## src/rtl/clock_pkg.sv

```systemverilog
// Shared definitions for the time-setting controller: state encoding,
// step operation type, field indexing helpers and default field limits.
package clock_pkg;

    localparam int DEF_NUM_FIELDS = 3;
    localparam int DEF_FIELD_W    = 6;

    // Hours, minutes, seconds maxima; field i sits at [i*FIELD_W +: FIELD_W].
    localparam logic [DEF_NUM_FIELDS*DEF_FIELD_W-1:0] DEF_FIELD_MAX = {6'd23, 6'd59, 6'd59};

    // State index 0 is NORMAL; index k+1 adjusts field k.
    localparam int ST_NORMAL = 0;

    typedef enum logic [1:0] {
        STEP_NONE,
        STEP_INC,
        STEP_DEC
    } step_e;

    // Bits needed to encode NORMAL plus one adjust state per field.
    function automatic int state_width(input int num_fields);
        return $clog2(num_fields + 1);
    endfunction

    // Lowest bit of field idx inside a packed field vector.
    function automatic int field_lsb(input int idx, input int field_w);
        return idx * field_w;
    endfunction

endpackage

```

## src/rtl/key_repeat.sv

```systemverilog
// Hold-to-auto-repeat timer for one key: after the level has been high for
// HOLD_TICKS ticks it emits a step, then one more every RPT_TICKS ticks.
module key_repeat #(
    parameter int HOLD_TICKS = 8,
    parameter int RPT_TICKS  = 2
) (
    input  logic clk,
    input  logic rst,
    input  logic tick_en,
    input  logic level,
    input  logic enable,
    output logic repeat_pulse
);

    localparam int CW = $clog2(HOLD_TICKS + 1);
    localparam logic [CW-1:0] HOLD_LAST = CW'(HOLD_TICKS - 1);
    // Reloading to HOLD-RPT after each step makes the next step land RPT ticks later.
    localparam logic [CW-1:0] RELOAD    = CW'(HOLD_TICKS - RPT_TICKS);

    logic [CW-1:0] hold_cnt;
    logic          active;

    assign active       = level & enable;
    assign repeat_pulse = active & tick_en & (hold_cnt == HOLD_LAST);

    // Count ticks while the key is held; drop to zero the moment it is released.
    always_ff @(posedge clk or posedge rst) begin
        if (rst) begin
            hold_cnt <= '0;
        end else if (!active) begin
            hold_cnt <= '0;
        end else if (tick_en) begin
            // NOTE: state registers use non-blocking assignment so every flop samples pre-edge values.
            hold_cnt <= repeat_pulse ? RELOAD : hold_cnt + 1'b1;
        end
    end

endmodule

```

## src/rtl/clock_adjust_ctrl.sv

```systemverilog
// Time-setting controller: cycles through the adjustable fields on mode
// presses, steps the active field with wrap on inc/dec (including auto-repeat),
// returns to NORMAL after inactivity and drives the display blink mask.
module clock_adjust_ctrl
    import clock_pkg::*;
#(
    parameter int                                NUM_FIELDS  = DEF_NUM_FIELDS,
    parameter int                                FIELD_W     = DEF_FIELD_W,
    parameter logic [NUM_FIELDS*FIELD_W-1:0]     FIELD_MAX   = DEF_FIELD_MAX,
    parameter int                                HOLD_TICKS  = 8,
    parameter int                                RPT_TICKS   = 2,
    parameter int                                TMO_TICKS   = 1000,
    parameter int                                BLINK_TICKS = 50
) (
    input  logic                          clk,
    input  logic                          rst,
    input  logic                          tick_en,
    input  logic                          key_mode_pulse,
    input  logic                          key_inc_pulse,
    input  logic                          key_dec_pulse,
    input  logic                          key_inc_level,
    input  logic                          key_dec_level,
    input  logic [NUM_FIELDS*FIELD_W-1:0] time_in,
    output logic                          time_count_en,
    output logic                          load_en,
    output logic [NUM_FIELDS*FIELD_W-1:0] time_out,
    output logic [NUM_FIELDS-1:0]         adj_field,
    output logic [NUM_FIELDS-1:0]         blank_mask
);

    localparam int SW = state_width(NUM_FIELDS);
    localparam int TW = $clog2(TMO_TICKS + 1);
    localparam int BW = $clog2(BLINK_TICKS + 1);

    localparam logic [SW-1:0] S_NORMAL   = SW'(ST_NORMAL);
    localparam logic [SW-1:0] S_TOP      = SW'(NUM_FIELDS);
    localparam logic [TW-1:0] TMO_LAST   = TW'(TMO_TICKS - 1);
    localparam logic [BW-1:0] BLINK_LAST = BW'(BLINK_TICKS - 1);

    logic [SW-1:0]                  state;
    logic [SW-1:0]                  state_nx;
    logic [TW-1:0]                  tmo_cnt;
    logic [BW-1:0]                  blink_cnt;
    logic                           phase;
    logic                           in_adj;
    logic                           inc_rpt;
    logic                           dec_rpt;
    logic                           inc_req;
    logic                           dec_req;
    logic                           activity;
    logic                           tmo_hit;
    step_e                          op;
    logic [NUM_FIELDS*FIELD_W-1:0]  step_val;

    // Wrap-around step of a single field value.
    function automatic logic [FIELD_W-1:0] step_field(
        input logic [FIELD_W-1:0] v,
        input logic [FIELD_W-1:0] mx,
        input step_e              how
    );
        case (how)
            STEP_INC: return (v == mx) ? '0 : v + 1'b1;
            STEP_DEC: return (v == '0) ? mx : v - 1'b1;
            default:  return v;
        endcase
    endfunction

    assign in_adj        = (state != S_NORMAL);
    assign time_count_en = ~in_adj;

    key_repeat #(
        .HOLD_TICKS (HOLD_TICKS),
        .RPT_TICKS  (RPT_TICKS)
    ) u_inc_repeat (
        .clk          (clk),
        .rst          (rst),
        .tick_en      (tick_en),
        .level        (key_inc_level),
        .enable       (in_adj),
        .repeat_pulse (inc_rpt)
    );

    key_repeat #(
        .HOLD_TICKS (HOLD_TICKS),
        .RPT_TICKS  (RPT_TICKS)
    ) u_dec_repeat (
        .clk          (clk),
        .rst          (rst),
        .tick_en      (tick_en),
        .level        (key_dec_level),
        .enable       (in_adj),
        .repeat_pulse (dec_rpt)
    );

    assign inc_req  = key_inc_pulse | inc_rpt;
    assign dec_req  = key_dec_pulse | dec_rpt;
    assign activity = key_mode_pulse | key_inc_pulse | key_dec_pulse
                    | key_inc_level | key_dec_level;
    assign tmo_hit  = in_adj & tick_en & ~activity & (tmo_cnt == TMO_LAST);

    // Decode the one-hot active field from the state index.
    always_comb begin
        // NOTE: every always_comb output gets a default first so no path can infer a latch.
        adj_field = '0;
        for (int i = 0; i < NUM_FIELDS; i++) begin
            if (state == SW'(i + 1)) adj_field[i] = 1'b1;
        end
    end

    assign blank_mask = (key_inc_level | key_dec_level) ? '0
                                                        : (adj_field & {NUM_FIELDS{phase}});

    // Resolve the step request: mode wins, and a simultaneous inc+dec cancels.
    always_comb begin
        op = STEP_NONE;
        if (in_adj && !key_mode_pulse && (inc_req ^ dec_req)) begin
            op = inc_req ? STEP_INC : STEP_DEC;
        end
    end

    // Next state: mode walks NORMAL->top field->...->field 0->NORMAL; timeout exits.
    always_comb begin
        state_nx = state;
        if (key_mode_pulse) begin
            state_nx = (state == S_NORMAL) ? S_TOP : state - 1'b1;
        end else if (tmo_hit) begin
            state_nx = S_NORMAL;
        end
    end

    // Step only the active field; all others pass through from time_in.
    always_comb begin
        step_val = time_in;
        for (int i = 0; i < NUM_FIELDS; i++) begin
            if (adj_field[i]) begin
                step_val[field_lsb(i, FIELD_W) +: FIELD_W] =
                    step_field(time_in[field_lsb(i, FIELD_W) +: FIELD_W],
                               FIELD_MAX[field_lsb(i, FIELD_W) +: FIELD_W], op);
            end
        end
    end

    // State register, registered load strobe, timeout and blink timers.
    always_ff @(posedge clk or posedge rst) begin
        if (rst) begin
            state     <= S_NORMAL;
            load_en   <= 1'b0;
            time_out  <= '0;
            tmo_cnt   <= '0;
            blink_cnt <= '0;
            phase     <= 1'b0;
        end else begin
            state   <= state_nx;
            load_en <= (op != STEP_NONE);
            if (op != STEP_NONE) time_out <= step_val;

            if (!in_adj || activity) begin
                tmo_cnt <= '0;
            end else if (tick_en) begin
                tmo_cnt <= tmo_cnt + 1'b1;
            end

            // Blink restarts from the visible phase whenever the active field changes.
            if (!in_adj || (state_nx != state)) begin
                blink_cnt <= '0;
                phase     <= 1'b0;
            end else if (tick_en) begin
                if (blink_cnt == BLINK_LAST) begin
                    blink_cnt <= '0;
                    phase     <= ~phase;
                end else begin
                    blink_cnt <= blink_cnt + 1'b1;
                end
            end
        end
    end

endmodule

```

## config.mk

```make
export PLATFORM = asap7
export DESIGN_NAME = clock_adjust_ctrl
export DESIGN_NICKNAME = d
export VERILOG_FILES = /design/src/rtl/clock_pkg.sv /design/src/rtl/key_repeat.sv /design/src/rtl/clock_adjust_ctrl.sv
export SDC_FILE = /design/constraint.sdc
export NUM_CORES = 1
export LEC_CHECK = 0
export ABC_AREA = 0
export BUFFER_PORTS_ARGS = -buffer_cell BUFx3_ASAP7_75t_R
export CAP_MARGIN = 20
export CORE_UTILIZATION = 25
export CORNER = TC
export CTS_CLUSTER_DIAMETER = 20
export DETAILED_ROUTE_END_ITERATION = 8
export GPL_TIMING_DRIVEN = 0
export PLACE_DENSITY_LB_ADDON = 0.12
export SYNTH_ARGS = -nofsm -noshare
export SYNTH_HDL_FRONTEND = slang
export SYNTH_SLANG_ARGS = --single-unit
```

## constraint.sdc

```tcl
# times in ps, capacitances in fF
create_clock -name clk -period 725 [get_ports clk]
set_input_delay 72.5 -clock clk [delete_from_list [all_inputs] [get_ports clk]]
set_output_delay 72.5 -clock clk [all_outputs]
set_load 10 [all_outputs]
```

==> PnR_summary.wiki, run 1 <==
{| class="wikitable"
! Metric !! Value
|-
| Cell with the most instances after synthesis || DFFASRHQNx1
|-
| Power share of the combinational group || 0.552
|-
| Shortest period the worst path allows || 374.4 ps
|-
| Worst Path Required || 768 ps
|-
| Count of non-filler cells in the finished layout || 554
|-
| Largest driver fanout on the critical path || 10
|-
| Placeable core region || 185.2 sq um
|-
| Buffers from clock root to sink, at most || 2
|-
| Slowest cell on the critical path || DFFASRHQNx1
|-
| Critical path capture point type || register
|-
| Worst setup SP type || register
|-
| Max-slew violation count || 0
|-
| Residual overflow from global routing || 0
|-
| Sw Ratio || 0.4695
|-
| Final setup fails || 0
|-
| Setup TNS Final || 0 ps
|-
| Portion of synthesized cell area occupied by the leading cell type || 0.3678
|-
| Leading cell types by total area after synthesis || DFFASRHQNx1, AND3x1, XNOR2x2
|-
| Primary flip-flop cell chosen by synthesis mapping || DFFASRHQNx1
|-
| Portion of the post-synthesis area used by sequential elements || 0.3678
|-
| Buffers & Inverters on Critical Path || 3
|-
| Part of the power in registers || 0.292
|-
| Maximum resistive drop on vdd || 0.001086 V
|-
| Slowest Stage Delay on Critical Path || 83 ps
|-
| Via count of the first global-routing pass || 3,203
|-
| Total of max-cap violations || 0
|-
| Starting utilization of the core area || 0.2561
|-
| Chip width || 15.77 microns
|-
| Count of boundary I/O pins || 52
|-
| Number of H-tree branching levels || 2
|-
| Depth of the most critical reg-to-reg path || 9
|-
| Die Y-Extent || 15.77 microns
|-
| Count of standard-cell rows || 50
|-
| Aggregate routed wire length || 1020 microns
|-
| Cells after synthesis || 360
|-
| Quantity of gates resized following cts || 0
|-
| Startpoint of the worst setup timing path || state[0]
|-
| Category of the critical setup timing path || register to register
|-
| Clk sinks || 46
|-
| Number of buffers added by the clock tree synthesis step || 5
|-
| PortBufs || 39
|-
| Worst-path cell chain || NAND2x1 > AND5x2 > OA211x2 > BUFx6f > AOI21x1 > INVx3 > BUFx12f > OA21x2 > AO22x2
|-
| Area added between synthesis and finish || 20.26%
|-
| Cell at the root of the clock tree || BUFx4
|-
| Final nets || 479
|-
| Detail-routed net length per standard cell || 1.841 microns
|-
| Post-route clock period utilization || 0.5164
|-
| Violation count after the first detailed-routing iteration || 72
|-
| Total die area || 248.7 sq um
|-
| Clock share of power || 0.155
|-
| Outcome || complete, no violations
|-
| Vias || 3,442
|-
| Number of nets with antenna violations after detailed routing || 0
|-
| Placer's final routability congestion estimate || 0.5168
|-
| Final hold vios || 0
|-
| Share of layout cells above drive strength 1 || 0.3458
|-
| First-pass GRT wire length || 1593 microns
|-
| Library cell with the largest summed area after synthesis || DFFASRHQNx1
|-
| Number of diodes || 0
|-
| Internal cell power || 151.6 uW
|-
| Maximum number of pins on one net before global-route repair || 20
|-
| Total routing resource utilization after global routing || 0.05028
|-
| Beginning of the worst register-to-register path || state[0]
|-
| Commonest cells in the netlist || DFFASRHQNx1, INVx1, AND3x1
|-
| Leak Pwr || 0.03996 uW
|-
| RSZ-0062 raised after global routing || no
|-
| Cell area after synthesis || 47.41 sq um
|-
| Setup Skew || 4.079 ps
|-
| Worst rel slew slack || 0.7335
|-
| Power density over the cells || 5012 nW/um^2
|-
| Number of storage elements in the synthesis netlist || 46
|-
| Crit path max-delay family || simple AND/OR/NAND/NOR gates
|-
| Clock Latency Late Sink || 60 ps
|-
| Clock transition at the register clock pins on the worst setup and hold paths after CTS || 27 ps
|-
| TritonCTS clock tree || done
|-
| Logic depth of the worst path, buffers included || 9
|-
| Async S/R FF share, synth || 1.000
|-
| Post-detailed-route via-to-cell ratio || 6.213
|-
| Fmax || 2.671 GHz
|-
| Number of detailed-routing iterations run before antenna repair || 2
|-
| Cell Count Post-Placement || 546
|-
| Mean cell area of the mapped netlist || 0.1317 sq um
|-
| Warning count from the yosys run || 1
|-
| HPWL after detailed placement || 788 microns
|-
| Number of hold buffers added after cts || 0
|-
| Worst endpoint data arrival time || 418 ps
|-
| Number of DRC violations after detailed routing || 0
|-
| Total setup buffers inserted after CTS || 0
|-
| Switching power summed over all nets || 134.2 uW
|-
| HP Class || input pin to async pin
|-
| Synth unique cells || 34
|-
| Worst Max-Slew Pin Slew || 85.29 ps
|}
-- worst reg2reg max path, delay by kind of cell, from the launching register on --
kind	cells	stage delay (ps)
AND/OR/NAND/NOR	2	103
buffers and inverters	3	74
flip-flops	1	83
AO/OA/AOI/OAI	4	99
-- routing by layer --
metal / track usage / routed length (microns) / up-vias
M1: - / - / 1369
M2: 0.1178 / 456 / 1942
M3: 0.09526 / 470 / 100
M4: 0.01447 / 53 / 31
M5: 0.01867 / 40 / 0
M6: 0 / 0 / 0
M7: 0 / 0 / -
-- logic make-up (layout without fill, tap and decap cells) --
| kind of cell | Yosys count | after routing | synth area share |
|---|---|---|---|
| buffers and inverters | 65 | 114 | 0.08026 |
| flip-flops | 46 | 46 | 0.3678 |
| XOR/XNOR | 23 | 23 | 0.07780 |
| AND/OR/NAND/NOR | 153 | 153 | 0.2952 |
| AO/OA/AOI/OAI | 72 | 72 | 0.1780 |
| other | 1 | 46 | 0.0009225 |
-- sequential cells by signal, summed over array words and instances, names as in the netlist --
| name | flops |
|---|---|
| time_out | 18 |
| phase | 1 |
| load_en | 1 |
| u_dec_repeat.hold_cnt | 4 |
| tmo_cnt | 10 |
| state | 2 |
| u_inc_repeat.hold_cnt | 4 |
| blink_cnt | 6 |
-- per-stage QoR --
| stage | util | hold slack [ps] | cell area, sq um | total power (uW) | worst slack, ps |
|---|---|---|---|---|---|
| floorplan | - | 54.95 | 49.38 | 208.9 | 369.0 |
| CTS | 0.3080 | 18.76 | 57.02 | 289.6 | 347.2 |
| global placement | 0.3009 | 57.65 | 55.71 | 243.9 | 353.7 |
| detailed placement | 0.3035 | 57.31 | 56.19 | 245.1 | 352.9 |
| global route | 0.3080 | 18.22 | 57.02 | 297.7 | 331.6 |
| finish | 0.3080 | 20.13 | 57.02 | 285.8 | 350.6 |
-- cell type report --
type,instances,area [sq um]
sequential,46,17.44
tie,46,2.012
clock buffer,6,0.6853
fill,918,128.1
inverter,46,2.070
timing repair buffer,41,3.878
buffer,19,1.750
tap,100,2.916
clock inverter,2,0.1458
multi-input combinational,248,26.13
-- worst paths after layout --
| check | slack (ps) | end |
|---|---|---|
| max | 351 | time_out[15] |
| min | 20 | blink_cnt[3] |
| max reg2reg | 351 | time_out[15] |
| min reg2reg | 56 | time_out[3] |
| max in group asynchronous | 641 | time_out[5] |
| min in group clk | 33 | u_dec_repeat.hold_cnt[0] |
-- power groups by stage --
stage,combinational (uW),sequential (uW),clock [uW]
finish,158,83.6,44.4
global route,165,84.6,48.2
CTS,160,83.8,46.0
detailed placement,159,85.7,0
global placement,158,85.7,0
floorplan,124,84.8,0
-- layout by cell type (no fill, tap or decap), drive strengths merged --
cell,synthesis,layout
XOR2,6,6
AND2,19,19
AO21,14,14
DFFASRHQN,46,46
AOI211,4,4
XNOR2,17,17
OA211,11,11
BUF,19,66
AOI21,5,5
AND3,38,38
OAI21,5,5
OR3,24,24
OA21,15,15
NOR3,1,1
INV,46,48
OR4,7,7
NOR2,16,16
AO32,4,4
AO221,8,8
AND5,1,1
NAND2,31,31
OAI22,1,1
OR2,9,9
AND4,2,2
OR5,5,5
TIEHI,1,46
AO22,5,5
No activity file was read; power rests on OpenSTA's default activity.
==> inputs of run 2 (changes only) <==
==> constraint.sdc (replaced) <==
# times in ps, capacitances in fF
create_clock -name clk -period 340 [get_ports clk]
set_input_delay 34 -clock clk [delete_from_list [all_inputs] [get_ports clk]]
set_output_delay 34 -clock clk [all_outputs]
set_load 10 [all_outputs]
==> run 2 against run 1 <==
Effect of this change: first-iteration DRC count is 2.8% higher; critical path type unchanged; clock-buffer cell count stayed put; die area stayed put; largest power group unchanged; via count is 2.7% higher; critical endpoint is now time_out[7].
==> PnR_summary.wiki, run 2 (synthesis results as in run 1) <==
{| class="wikitable"
! Metric !! Value
|-
| Fmax || 3.065 GHz (+15%)
|-
| Post-detailed-route via-to-cell ratio || 6.247 (+0.55%)
|-
| Clock Latency Late Sink || 58 ps (-2 ps)
|-
| RSZ-0062 raised after global routing || no
|-
| Worst hold slack || 3.736 ps (-16.40 ps)
|-
| Leading cell type in the layout, fill and taps excluded || BUFx3
|-
| Residual overflow from global routing || 0 (unchanged)
|-
| Max-slew violation count || 0 (unchanged)
|-
| Category of the critical setup timing path || register to register
|-
| Maximum resistive drop on vdd || 0.002526 V (+130%)
|-
| First-pass GRT wire length || 1641 microns (+3.0%)
|-
| Cell Count Post-Placement || 546 (unchanged)
|-
| Outcome || complete, no violations
|-
| Number of DRC violations after detailed routing || 0 (unchanged)
|-
| Number of detailed-routing iterations run before antenna repair || 3 (+1)
|-
| Chip width || 15.77 microns (unchanged)
|-
| Number of nets with antenna violations after detailed routing || 0 (unchanged)
|-
| Count of standard-cell rows || 50 (unchanged)
|-
| Count of non-filler cells in the finished layout || 566 (+2.2%)
|-
| Area used by multi-input combinational logic || 26.26 sq um (+0.50%)
|-
| Shortest period the worst path allows || 326.3 ps (-48.06 ps)
|-
| TritonCTS clock tree || done
|-
| Largest driver fanout on the critical path || 7 (-3)
|-
| HP Class || input pin to register
|-
| Final hold vios || 0 (unchanged)
|-
| Max FFs per register || 18 (unchanged)
|-
| Critical path capture point type || register
|-
| Share of layout cells above drive strength 1 || 0.3734 (+0.02758)
|-
| Most frequent cells in the layout || BUFx3, DFFASRHQNx1, TIEHIx1, INVx1, AND3x1
|-
| Final nets || 493 (+2.9%)
|-
| Via count of the first global-routing pass || 3,372 (+5.3%)
|-
| Worst Path Required || 382 ps (-386 ps)
|-
| Detail-routed net length per standard cell || 1.820 microns (-1.2%)
|-
| Number of diodes || 0 (unchanged)
|-
| Starting utilization of the core area || 0.2561 (unchanged)
|-
| Leak Pwr || 0.04211 uW (+5.4%)
|-
| Worst rel slew slack || 0.7481 (+0.01466)
|-
| Cell at the root of the clock tree || BUFx4
|-
| Maximum number of pins on one net before global-route repair || 20 (unchanged)
|-
| Fill cell count || 927 (+0.98%)
|-
| Total of max-cap violations || 0 (unchanged)
|-
| Aggregate routed wire length || 1030 microns (+0.98%)
|-
| Largest regs || time_out (18), tmo_cnt (10), blink_cnt (6)
|-
| Area added between synthesis and finish || 23.16%
|-
| Number of buffers added by the clock tree synthesis step || 5 (unchanged)
|-
| Violation count after the first detailed-routing iteration || 74 (+2.8%)
|-
| Post-route clock period utilization || 0.9598 (+0.4434)
|-
| Register cell area after layout || 17.44 sq um (unchanged)
|-
| Count of boundary I/O pins || 52 (unchanged)
|-
| Total die area || 248.7 sq um (unchanged)
|-
| Number of H-tree branching levels || 2 (unchanged)
|-
| Final setup fails || 0 (unchanged)
|-
| Vias || 3,536 (+2.7%)
|-
| Die Y-Extent || 15.77 microns (unchanged)
|-
| Placer's final routability congestion estimate || 0.5235 (+1.3%)
|-
| HPWL after detailed placement || 783.4 microns (-0.58%)
|-
| Placeable core region || 185.2 sq um (unchanged)
|-
| Setup Skew || 2.966 ps (-1.112 ps)
|-
| Buffers from clock root to sink, at most || 2 (unchanged)
|-
| Worst Max-Slew Pin Slew || 80.60 ps (-4.692 ps)
|-
| Clock transition at the register clock pins on the worst setup and hold paths after CTS || 25 ps (-2 ps)
|-
| Worst setup SP type || register
|-
| Total routing resource utilization after global routing || 0.05136 (+0.001079)
|-
| Worst endpoint data arrival time || 368 ps (-49 ps)
|-
| Power density over the cells || 10,570 nW/um^2 (+110%)
|-
| Clk sinks || 46 (unchanged)
|-
| Register ranked first by flip-flop count || time_out
|-
| PortBufs || 39 (unchanged)
|}
## run 2: area by class of cell
cell class	instances	area share
multi-input combinational	248	0.4497
sequential	46	0.2986
inverter	46	0.03596
buffer	18	0.02896
tap	100	0.04994
timing repair buffer	56	0.09064
clock buffer	6	0.01174
tie	46	0.03446
## run 2: repair_timing
| item | in CTS | in global routing |
|---|---|---|
| gates cloned | 0 | 1 |
| pin swaps | 1 | 2 |
| hold endpoints to repair | 14 | 0 |
| endpoints found under the setup margin | 19 | 16 |
| setup buffers | 6 | 5 |
| hold buffers | 3 | 0 |
| resized for setup | 2 | 4 |
## run 2: path summary, 6_finish.rpt
kind / from / to / slack, ps / cells past startpoint
setup / recovery: state[0] / time_out[7] / 14 / 10
hold / removal: tick_en / u_inc_repeat.hold_cnt[0] / 4 / 3
setup reg to reg: state[0] / time_out[7] / 14 / 10
hold reg to reg: time_out[3] / time_out[3] / 56 / 1
max in group asynchronous: rst / time_out[1] / 255 / 5
min in group asynchronous: rst / blink_cnt[3] / 19 / 4
## run 2: stage by stage
step	setup WS [ps]	power [uW]	util	instance area (sq um)	TNS (ps)
2_1_floorplan	0.4406	445.7	-	49.40	0
3_3_place_gp	-36.29	521.0	0.3009	55.72	-460.3
3_5_place_dp	-36.18	523.2	0.3035	56.21	-461.0
4_1_cts	0.2369	621.8	0.3122	57.81	0
5_1_grt	4.071	642.0	0.3154	58.39	0
6_report	13.68	617.2	0.3154	58.39	0
## run 2: worst max-delay path, cell delays in order, from the launching register on
cell	delay, ps
DFFASRHQNx1	64
BUFx3	27
NAND2x2	13
AND5x2	44
OA211x2	31
BUFx6f	18
AOI21x1	19
INVx3	25
BUFx3	24
AND3x1	24
OR3x1	18
## run 2: power by group
part	total, uW	switching, uW	internal (uW)
combinational	355	222	133
sequential	175	13.1	162
clock	87.0	50.3	36.7
## run 2: metal layers
layer	vias to the layer above	wire (microns)	GRT usage
M7	-	0	0
M6	0	0	0
M5	0	33	0.01619
M4	30	60	0.01463
M3	108	483	0.09906
M2	2003	453	0.1209
M1	1395	-	-
